===== config.mk =====
export PLATFORM = ihp-sg13g2
export DESIGN_NAME = axi_csr_seq_flat
export DESIGN_NICKNAME = d
export VERILOG_FILES = /design/src/rtl/axi_csr_seq_if.sv /design/src/rtl/axi_csr_seq.sv /design/src/flat_wrapper.sv
export SDC_FILE = /design/constraint.sdc
export NUM_CORES = 1
export LEC_CHECK = 0
export BUFFER_PORTS_ARGS = -buffer_cell sg13g2_buf_2
export CAP_MARGIN = 20
export CORE_UTILIZATION = 54
export CTS_BUF_LIST = sg13g2_buf_8
export CTS_CLUSTER_DIAMETER = 200
export DETAILED_ROUTE_END_ITERATION = 10
export PLACE_DENSITY_LB_ADDON = 0.08
export SYNTH_ARGS = -nofsm -noshare
export SYNTH_HDL_FRONTEND = slang
export SYNTH_SLANG_ARGS = --single-unit

===== constraint.sdc =====
create_clock -name clk_axi -period 2.75 [get_ports clk_axi]
set_input_delay 0.275 -clock clk_axi [delete_from_list [all_inputs] [get_ports clk_axi]]
set_output_delay 0.275 -clock clk_axi [all_outputs]
set_load 0.005 [all_outputs]

===== src/rtl/axi_csr_seq_if.sv =====
// AXI4-Lite style bus bundle between the NI slave decode and the CSR sequencer.
// The master modport is the requester side; the slave modport is axi_csr_seq.
interface axi_csr_seq_if #(
    parameter int AddrWidth = 32,
    parameter int DataWidth = 32,
    parameter int IdWidth   = 4
);
    logic                   aw_valid;
    logic                   aw_ready;
    logic [AddrWidth-1:0]   aw_addr;
    logic [IdWidth-1:0]     aw_id;
    logic                   w_valid;
    logic                   w_ready;
    logic [DataWidth-1:0]   w_data;
    logic [DataWidth/8-1:0] w_strb;
    logic                   b_valid;
    logic                   b_ready;
    logic [IdWidth-1:0]     b_id;
    logic [1:0]             b_resp;
    logic                   ar_valid;
    logic                   ar_ready;
    logic [AddrWidth-1:0]   ar_addr;
    logic [IdWidth-1:0]     ar_id;
    logic                   r_valid;
    logic                   r_ready;
    logic [IdWidth-1:0]     r_id;
    logic [DataWidth-1:0]   r_data;
    logic [1:0]             r_resp;
    logic                   r_last;

    modport master (
        output aw_valid, aw_addr, aw_id, w_valid, w_data, w_strb, b_ready,
               ar_valid, ar_addr, ar_id, r_ready,
        input  aw_ready, w_ready, b_valid, b_id, b_resp,
               ar_ready, r_valid, r_id, r_data, r_resp, r_last
    );

    modport slave (
        input  aw_valid, aw_addr, aw_id, w_valid, w_data, w_strb, b_ready,
               ar_valid, ar_addr, ar_id, r_ready,
        output aw_ready, w_ready, b_valid, b_id, b_resp,
               ar_ready, r_valid, r_id, r_data, r_resp, r_last
    );
endinterface


===== src/rtl/axi_csr_seq.sv =====
// Sequences one AXI-Lite write or read at a time onto the single-request NI CSR port,
// with round-robin read/write arbitration and a wait-state timeout on csr_ready.
// Handshake rule: a transfer happens on a rising clk_axi edge where valid && ready;
// a valid source holds its payload stable until that edge.
module axi_csr_seq #(
    parameter int AddrWidth     = 32,
    parameter int DataWidth     = 32,
    parameter int IdWidth       = 4,
    parameter int TimeoutCycles = 16
) (
    input  logic                 clk_axi,
    input  logic                 arst_axi_n,
    axi_csr_seq_if.slave         axi,
    output logic                 csr_valid,
    output logic                 csr_rd_or_wr,
    output logic [AddrWidth-1:0] csr_addr,
    output logic [DataWidth-1:0] csr_data_in,
    input  logic                 csr_ready,
    input  logic                 csr_error,
    input  logic [DataWidth-1:0] csr_data_out,
    output logic [2:0]           state_dbg
);
    localparam int         CntW       = $clog2(TimeoutCycles + 1);
    localparam logic [1:0] RespOkay   = 2'b00;
    localparam logic [1:0] RespSlverr = 2'b10;

    typedef enum logic [2:0] {
        IDLE     = 3'd0,
        WR_ISSUE = 3'd1,
        WR_RESP  = 3'd2,
        RD_ISSUE = 3'd3,
        RD_WAIT  = 3'd4,
        RD_RESP  = 3'd5
    } state_t;

    state_t                 state_q, state_d;
    logic [CntW-1:0]        cnt_q;
    logic                   last_wr_q;
    logic [AddrWidth-1:0]   addr_q;
    logic [IdWidth-1:0]     id_q;
    logic [DataWidth-1:0]   wdata_q;
    logic [DataWidth-1:0]   rdata_q;
    logic [1:0]             resp_q;
    logic                   wr_pend, rd_pend, grant_wr, grant_rd, tmo;

    always_ff @(posedge clk_axi or negedge arst_axi_n) begin
        if (!arst_axi_n) state_q <= IDLE;
        else             state_q <= state_d;
    end

    // Conflict goes to the kind not granted last; last_wr_q only moves on a handshake.
    always_comb begin
        state_d  = state_q;
        wr_pend  = axi.aw_valid && axi.w_valid;
        rd_pend  = axi.ar_valid;
        grant_wr = wr_pend && (!rd_pend || !last_wr_q);
        grant_rd = rd_pend && !grant_wr;
        tmo      = !csr_ready && (cnt_q == CntW'(TimeoutCycles - 1));
        case (state_q)
            IDLE: begin
                if (grant_wr)      state_d = (&axi.w_strb) ? WR_ISSUE : WR_RESP;
                else if (grant_rd) state_d = RD_ISSUE;
            end
            WR_ISSUE: if (csr_ready || tmo) state_d = WR_RESP;
            RD_ISSUE: begin
                if (csr_ready) state_d = RD_WAIT;
                else if (tmo)  state_d = RD_RESP;
            end
            RD_WAIT:  state_d = RD_RESP;
            WR_RESP:  if (axi.b_ready) state_d = IDLE;
            RD_RESP:  if (axi.r_ready) state_d = IDLE;
            default:  state_d = IDLE;
        endcase
    end

    always_ff @(posedge clk_axi or negedge arst_axi_n) begin
        if (!arst_axi_n) begin
            cnt_q     <= '0;
            last_wr_q <= 1'b0;
            addr_q    <= '0;
            id_q      <= '0;
            wdata_q   <= '0;
            rdata_q   <= '0;
            resp_q    <= RespOkay;
        end else begin
            case (state_q)
                IDLE: begin
                    if (grant_wr || grant_rd) begin
                        last_wr_q <= grant_wr;
                        cnt_q     <= '0;
                    end
                    if (grant_wr) begin
                        addr_q  <= axi.aw_addr;
                        id_q    <= axi.aw_id;
                        wdata_q <= axi.w_data;
                        // Partial strobes cannot be expressed on the CSR port.
                        resp_q  <= (&axi.w_strb) ? RespOkay : RespSlverr;
                    end else if (grant_rd) begin
                        addr_q <= axi.ar_addr;
                        id_q   <= axi.ar_id;
                    end
                end
                WR_ISSUE, RD_ISSUE: begin
                    if (csr_ready) begin
                        if (state_q == WR_ISSUE) resp_q <= csr_error ? RespSlverr : RespOkay;
                    end else if (tmo) begin
                        resp_q <= RespSlverr;
                        if (state_q == RD_ISSUE) rdata_q <= 32'hDEAD_BEEF;
                    end else begin
                        cnt_q <= cnt_q + CntW'(1);
                    end
                end
                RD_WAIT: begin
                    rdata_q <= csr_data_out;
                    resp_q  <= csr_error ? RespSlverr : RespOkay;
                end
                default: ;
            endcase
        end
    end

    assign axi.aw_ready = (state_q == IDLE) && grant_wr;
    assign axi.w_ready  = (state_q == IDLE) && grant_wr;
    assign axi.ar_ready = (state_q == IDLE) && grant_rd;

    assign axi.b_valid  = (state_q == WR_RESP);
    assign axi.b_id     = id_q;
    assign axi.b_resp   = resp_q;
    assign axi.r_valid  = (state_q == RD_RESP);
    assign axi.r_last   = (state_q == RD_RESP);
    assign axi.r_id     = id_q;
    assign axi.r_data   = rdata_q;
    assign axi.r_resp   = resp_q;

    assign csr_valid    = (state_q == WR_ISSUE) || (state_q == RD_ISSUE);
    assign csr_rd_or_wr = (state_q == WR_ISSUE);
    assign csr_addr     = csr_valid ? addr_q : '0;
    assign csr_data_in  = (state_q == WR_ISSUE) ? wdata_q : '0;
    assign state_dbg    = state_q;
endmodule


===== src/flat_wrapper.sv =====
// flat-port wrapper written by rule: the top's interface ports become plain ports
module axi_csr_seq_flat 
#(
    parameter int AddrWidth     = 32,
    parameter int DataWidth     = 32,
    parameter int IdWidth       = 4,
    parameter int TimeoutCycles = 16
)
  (clk_axi, arst_axi_n, csr_valid, csr_rd_or_wr, csr_addr, csr_data_in, csr_ready, csr_error, csr_data_out, state_dbg, axi_aw_valid, axi_aw_addr, axi_aw_id, axi_w_valid, axi_w_data, axi_w_strb, axi_b_ready, axi_ar_valid, axi_ar_addr, axi_ar_id, axi_r_ready, axi_aw_ready, axi_w_ready, axi_b_valid, axi_b_id, axi_b_resp, axi_ar_ready, axi_r_valid, axi_r_id, axi_r_data, axi_r_resp, axi_r_last);
  axi_csr_seq_if #(.AddrWidth(AddrWidth), .DataWidth(DataWidth), .IdWidth(IdWidth)) axi_i ();
  input  logic clk_axi;
  input  logic arst_axi_n;
  output logic csr_valid;
  output logic csr_rd_or_wr;
  output logic [AddrWidth-1:0] csr_addr;
  output logic [DataWidth-1:0] csr_data_in;
  input  logic csr_ready;
  input  logic csr_error;
  input  logic [DataWidth-1:0] csr_data_out;
  output logic [2:0] state_dbg;
  input wire logic [$bits(axi_i.aw_valid)-1:0] axi_aw_valid;
  input wire logic [$bits(axi_i.aw_addr)-1:0] axi_aw_addr;
  input wire logic [$bits(axi_i.aw_id)-1:0] axi_aw_id;
  input wire logic [$bits(axi_i.w_valid)-1:0] axi_w_valid;
  input wire logic [$bits(axi_i.w_data)-1:0] axi_w_data;
  input wire logic [$bits(axi_i.w_strb)-1:0] axi_w_strb;
  input wire logic [$bits(axi_i.b_ready)-1:0] axi_b_ready;
  input wire logic [$bits(axi_i.ar_valid)-1:0] axi_ar_valid;
  input wire logic [$bits(axi_i.ar_addr)-1:0] axi_ar_addr;
  input wire logic [$bits(axi_i.ar_id)-1:0] axi_ar_id;
  input wire logic [$bits(axi_i.r_ready)-1:0] axi_r_ready;
  output wire logic [$bits(axi_i.aw_ready)-1:0] axi_aw_ready;
  output wire logic [$bits(axi_i.w_ready)-1:0] axi_w_ready;
  output wire logic [$bits(axi_i.b_valid)-1:0] axi_b_valid;
  output wire logic [$bits(axi_i.b_id)-1:0] axi_b_id;
  output wire logic [$bits(axi_i.b_resp)-1:0] axi_b_resp;
  output wire logic [$bits(axi_i.ar_ready)-1:0] axi_ar_ready;
  output wire logic [$bits(axi_i.r_valid)-1:0] axi_r_valid;
  output wire logic [$bits(axi_i.r_id)-1:0] axi_r_id;
  output wire logic [$bits(axi_i.r_data)-1:0] axi_r_data;
  output wire logic [$bits(axi_i.r_resp)-1:0] axi_r_resp;
  output wire logic [$bits(axi_i.r_last)-1:0] axi_r_last;
  assign axi_i.aw_valid = axi_aw_valid;
  assign axi_i.aw_addr = axi_aw_addr;
  assign axi_i.aw_id = axi_aw_id;
  assign axi_i.w_valid = axi_w_valid;
  assign axi_i.w_data = axi_w_data;
  assign axi_i.w_strb = axi_w_strb;
  assign axi_i.b_ready = axi_b_ready;
  assign axi_i.ar_valid = axi_ar_valid;
  assign axi_i.ar_addr = axi_ar_addr;
  assign axi_i.ar_id = axi_ar_id;
  assign axi_i.r_ready = axi_r_ready;
  assign axi_aw_ready = axi_i.aw_ready;
  assign axi_w_ready = axi_i.w_ready;
  assign axi_b_valid = axi_i.b_valid;
  assign axi_b_id = axi_i.b_id;
  assign axi_b_resp = axi_i.b_resp;
  assign axi_ar_ready = axi_i.ar_ready;
  assign axi_r_valid = axi_i.r_valid;
  assign axi_r_id = axi_i.r_id;
  assign axi_r_data = axi_i.r_data;
  assign axi_r_resp = axi_i.r_resp;
  assign axi_r_last = axi_i.r_last;
  axi_csr_seq #(.AddrWidth(AddrWidth), .DataWidth(DataWidth), .IdWidth(IdWidth), .TimeoutCycles(TimeoutCycles)) u_core (.clk_axi(clk_axi), .arst_axi_n(arst_axi_n), .axi(axi_i), .csr_valid(csr_valid), .csr_rd_or_wr(csr_rd_or_wr), .csr_addr(csr_addr), .csr_data_in(csr_data_in), .csr_ready(csr_ready), .csr_error(csr_error), .csr_data_out(csr_data_out), .state_dbg(state_dbg));
endmodule

* Yosys cells after proc, flatten, opt, wreduce, memory -nomap -nowiden
Cells that the tools add are included.
W data, S select, Z words.
** Operators by class
- Add/subtract/negate cells :: 1
- Equality and inequality tests :: 19
- Mux-type cells :: 30
- Reductions and logical operators :: 28
** Operators by type and width (number)
- $mux W32 :: 7
- $pmux W32 S2 :: 1
- $mux W3 :: 7
- $pmux W3 S6 :: 1
- $reduce_and A4 Y1 :: 4
- $mux W5 :: 3
- $mux W2 :: 7
- $ne A2 B1 Y1 const B :: 5
- $pmux W5 S2 :: 1
- $mux W4 :: 2
- $ne A2 B2 Y1 const B :: 4
- $eq A3 B2 Y1 const B :: 2
- $eq A3 B3 Y1 const B :: 2
- $logic_and A1 B1 Y1 :: 6
- $ne A3 B2 Y1 const B :: 2
- $pmux W2 S3 :: 1
- $reduce_and A2 Y1 :: 3
- $reduce_bool A2 Y1 :: 3
- $add A5 B1 Y5 const B :: 1
- $eq A5 B4 Y1 const B :: 1
- $reduce_and A5 Y1 :: 1
- $logic_not A1 Y1 :: 4
- $logic_or A1 B1 Y1 :: 4
- $eq A3 B1 Y1 const B :: 1
- other kinds (5) :: 5
** Storage, ports and cells
- Register bits after elaboration :: 111
- Input bits :: 149
- Output and inout bits :: 119
- Word-level logic and storage cells :: 86

* Depth between registers and ports, before layout
- Word-level depth :: 8
- Depth in mapped cells :: 8
- Mapped depth without buffers :: 5

* Least setup slack after synthesis
No wires, ideal clock.
- Kind :: input to output
- Start point :: input axi_ar_valid
- End point :: output axi_w_ready
- Arrival time :: 862 ps
- Data required time :: 2475 ps
- Path slack :: 1613 ps
- Stages :: 8
- Buffers on the path :: 4
- Cell sequence :: nand2_1 > nand3_1 > buf_2 > nand2b_1 > buf_4 > buf_8 > inv_1 > buf_1
** On the way
- Cells in the longest elaborated chain, start to end :: 4
** Ends and longest elaborated chain
- start: declaration :: RTL line flat_wrapper.sv:28 : input wire logic [$bits(axi_i.ar_valid)-1:0] axi_ar_valid;
- $logic_not A1 Y1 :: RTL line axi_csr_seq.sv:56 : grant_wr = wr_pend && (!rd_pend || !last_wr_q);
- $logic_or A1 B1 Y1 :: RTL line axi_csr_seq.sv:56
- $logic_and A1 B1 Y1 :: RTL line axi_csr_seq.sv:56
- $logic_and A1 B1 Y1
- end: declaration :: RTL line flat_wrapper.sv:33 : output wire logic [$bits(axi_i.w_ready)-1:0] axi_w_ready;
No other way between the ends.

* Worst setup path after layout
- Start point :: register u_core.state_q[2] (netlist: u_core.state_dbg[2])
- End point :: output csr_data_in[28]
** On the way
- Cells in the longest elaborated chain, start to end :: 2
** Ends and longest elaborated chain
- start: declaration :: RTL line axi_csr_seq.sv:36 : state_t state_q, state_d;
- start signal: assignment :: RTL line axi_csr_seq.sv:48 : else state_q <= state_d;
- $eq A3 B1 Y1 :: RTL line axi_csr_seq.sv:138 : assign csr_data_in = (state_q == WR_ISSUE) ? wdata_q : '0;
- $mux W32 :: RTL line axi_csr_seq.sv:138
- end: declaration :: RTL line flat_wrapper.sv:16 : output logic [DataWidth-1:0] csr_data_in;
No other way between the ends.

==> run summary <==
setup tns final - 0 ps
Synth-to-Final Area Change - 26.09%
initial detailed-routing violation count - 160
Data required, critical path - 2480 ps
RSZ-0062 raised after global routing - false
DIE HEIGHT - 170.5 um
H-Tree Depth - 4
Crit path arrival time - 1510 ps
status - finished with violations
syn_area_per_cell - 20.65 um2
DRC errors left - 0
vias - 4196
max-fanout violation count - 1
setup bufs post-CTS - 0
Resize count post-CTS - 0
worst rel slew slack - 86.30%
Final Skew - 4.119 ps
initial antenna violation count - 0
CTS clk-pin slew, worst paths - 30 ps
Tcrit/Tclk final - 65.07%
Cell variety after synth - 33
Synth area leaders - dfrbpq_1 54%, mux2_1 19%, and2_1 6.6%
final worst setup slack - 960.5 ps
CP max FO - 8
Least-Margin Pin Slew - 343.5 ps
Hold WC Path Type - input pin to flip-flop
Cell Pwr Density - 490.6 nW/um2
Crit. End Element - primary output
fin crit period - 1790 ps
grt total ovfl - 0
Final ANT Viol Nets - 0
Gate Count Post-Synth - 480
number of cells on the worst reg-to-reg path - 6
port bufs - 265
post-synth top area cell - dfrbpq_1
CP Launch Type - flip-flop
fillcell total - 846
# setup viols final - 0
ant diodes - 0
total track usage - 9.947%
top cell type's share of synthesized area - 54.38%
Synth Register Bits - 110
Initial Util - 55.54%
First-pass DRT Iterations - 4
RePlAce Congestion - 0.5926
Hold Path Depth - 3
final WL - 22010 um
Post-synth top cells - 110 x dfrbpq_1, 106 x mux2_1, 72 x and2_1, 57 x inv_1, 28 x a22oi_1
VDD IR max - 5.259 mV
Post-DP HPWL - 18490 um
maximum capacitance violations - 0
WL/cell - 28.36 um
sequential area share after synthesis - 54.38%
hold buffer count at CTS - 0
final core utilization - 70.03%
CTS Buf Count - 17
Max Root-Sink Buffers - 2
clock sinks - 110
Peak Freq - 0.5588 GHz
Post-Synthesis Cell Area - 9910 um2
Rows - 35
Via density - 5.407
Hold Fails Final Rpt - 0
clock root buffer - buf_8
Lkg Pwr - 421.3 nW
Worst Setup Path Type - flip-flop to primary output
Placement Setup Slack - 1051 ps
CTS tree - done
core area - 17840 um2
first-pass GRT wire length - 32470 um
largest net degree at the start of global routing - 17
Slew Limit Fails - 0
Ports - 268
full die area - 29060 um2
dominant synthesized flop cell - dfrbpq_1
Tapcell Cnt - 0
most common cell in the synthesized netlist - dfrbpq_1
Worst-Skew Late Latency - 230 ps
vias in the first global route - 4754
violated checks - max-fanout violations
Die X - 170.5 um
Synth warnings - 1
final-stage net count - 925
fraction of layout cells with a size suffix above 1 - 38.02%
## stage by stage
step	hold slack (ps)	area [um2]	cells	total power, mW
floorplan	270.9	9918	481	4.665
global placement	271.3	12080	757	5.286
detailed placement	277.4	12080	757	5.349
CTS	206.0	12500	776	6.175
global route	202.3	12500	776	6.439
finish	219.3	12500	776	6.130
## flip-flops by register name, indices dropped and copies added, names as in the netlist
signal             count
u_core.addr_q         32
u_core.wdata_q        32
u_core.axi.b_id        4
u_core.axi.b_resp      1
u_core.state_dbg       3
u_core.cnt_q           5
u_core.axi.r_data     32
u_core.last_wr_q       1
## cell type report
cell class | instances | area [um2] | area share [%]
inverters | 58 | 317.5 | 2.541
multi-input cells | 270 | 3580 | 28.65
clock inverters | 2 | 10.89 | 0.08712
tie cells | 2 | 14.52 | 0.1162
flip-flops and latches | 110 | 5389 | 43.12
repair buffers | 317 | 2783 | 22.27
clock buffers | 17 | 401.0 | 3.209
## worst paths after layout
| kind | from | end | slack (ps) |
|---|---|---|---|
| min in group asynchronous | arst_axi_n | u_core.wdata_q[11]$_DFFE_PN0P_ | 290 |
| max in group asynchronous | arst_axi_n | u_core.axi.r_data[4]$_DFFE_PN0P_ | 1670 |
| hold reg to reg | u_core.axi.r_data[25]$_DFFE_PN0P_ | u_core.axi.r_data[25]$_DFFE_PN0P_ | 290 |
| hold / removal | csr_data_out[25] | u_core.axi.r_data[25]$_DFFE_PN0P_ | 220 |
| setup reg to reg | u_core.state_dbg[2]$_DFFE_PN0P_ | u_core.addr_q[28]$_DFFE_PN0P_ | 1170 |
| setup / recovery | u_core.state_dbg[2]$_DFFE_PN0P_ | csr_data_in[28] | 960 |
## cells in the final DEF, fill, tap and decap left out, drive strengths merged
cell type / instances
buf: 334
dfrbpq: 110
mux2: 106
and2: 72
inv: 60
a22oi: 28
a21o: 11
nor3: 9
nor2: 8
nand2b: 6
nand2: 5
a21oi: 4
nor2b: 4
and3: 3
xnor2: 3
o21ai: 3
nand3b: 2
nand4: 2
tielo: 2
nand3: 1
xor2: 1
a221oi: 1
nor4: 1
## worst max-delay path, stage by stage (launching register included)
cell and delay (ps):
dfrbpq_1 210, buf_1 140, nand2b_2 190, nor2_2 170, buf_1 190, buf_1 180
and2_1 130, buf_2 80
## routing by layer
metal / routed length [um] / vias to the layer above / GRT usage, %
Metal5: 0 / - / 0
Metal4: 235 / 0 / 0
Metal2: 11600 / 1900 / 23.92
Metal3: 10170 / 44 / 16.60
Metal1: - / 2252 / -
## logic make-up after synthesis
family,after synthesis,share of synthesized area (%)
buffers and inverters,99,9.430
XOR/XNOR,4,0.5859
AND/OR/NAND/NOR,113,10.80
other,1,0.07324
flip-flops,110,54.38
AO/OA/AOI/OAI,47,5.318
multiplexers,106,19.41
## where the power goes
part,switching (mW),internal (mW)
sequential,0.270,3.20
combinational,0.764,1.07
clock,0.370,0.453
No activity file was read; power rests on OpenSTA's default activity.
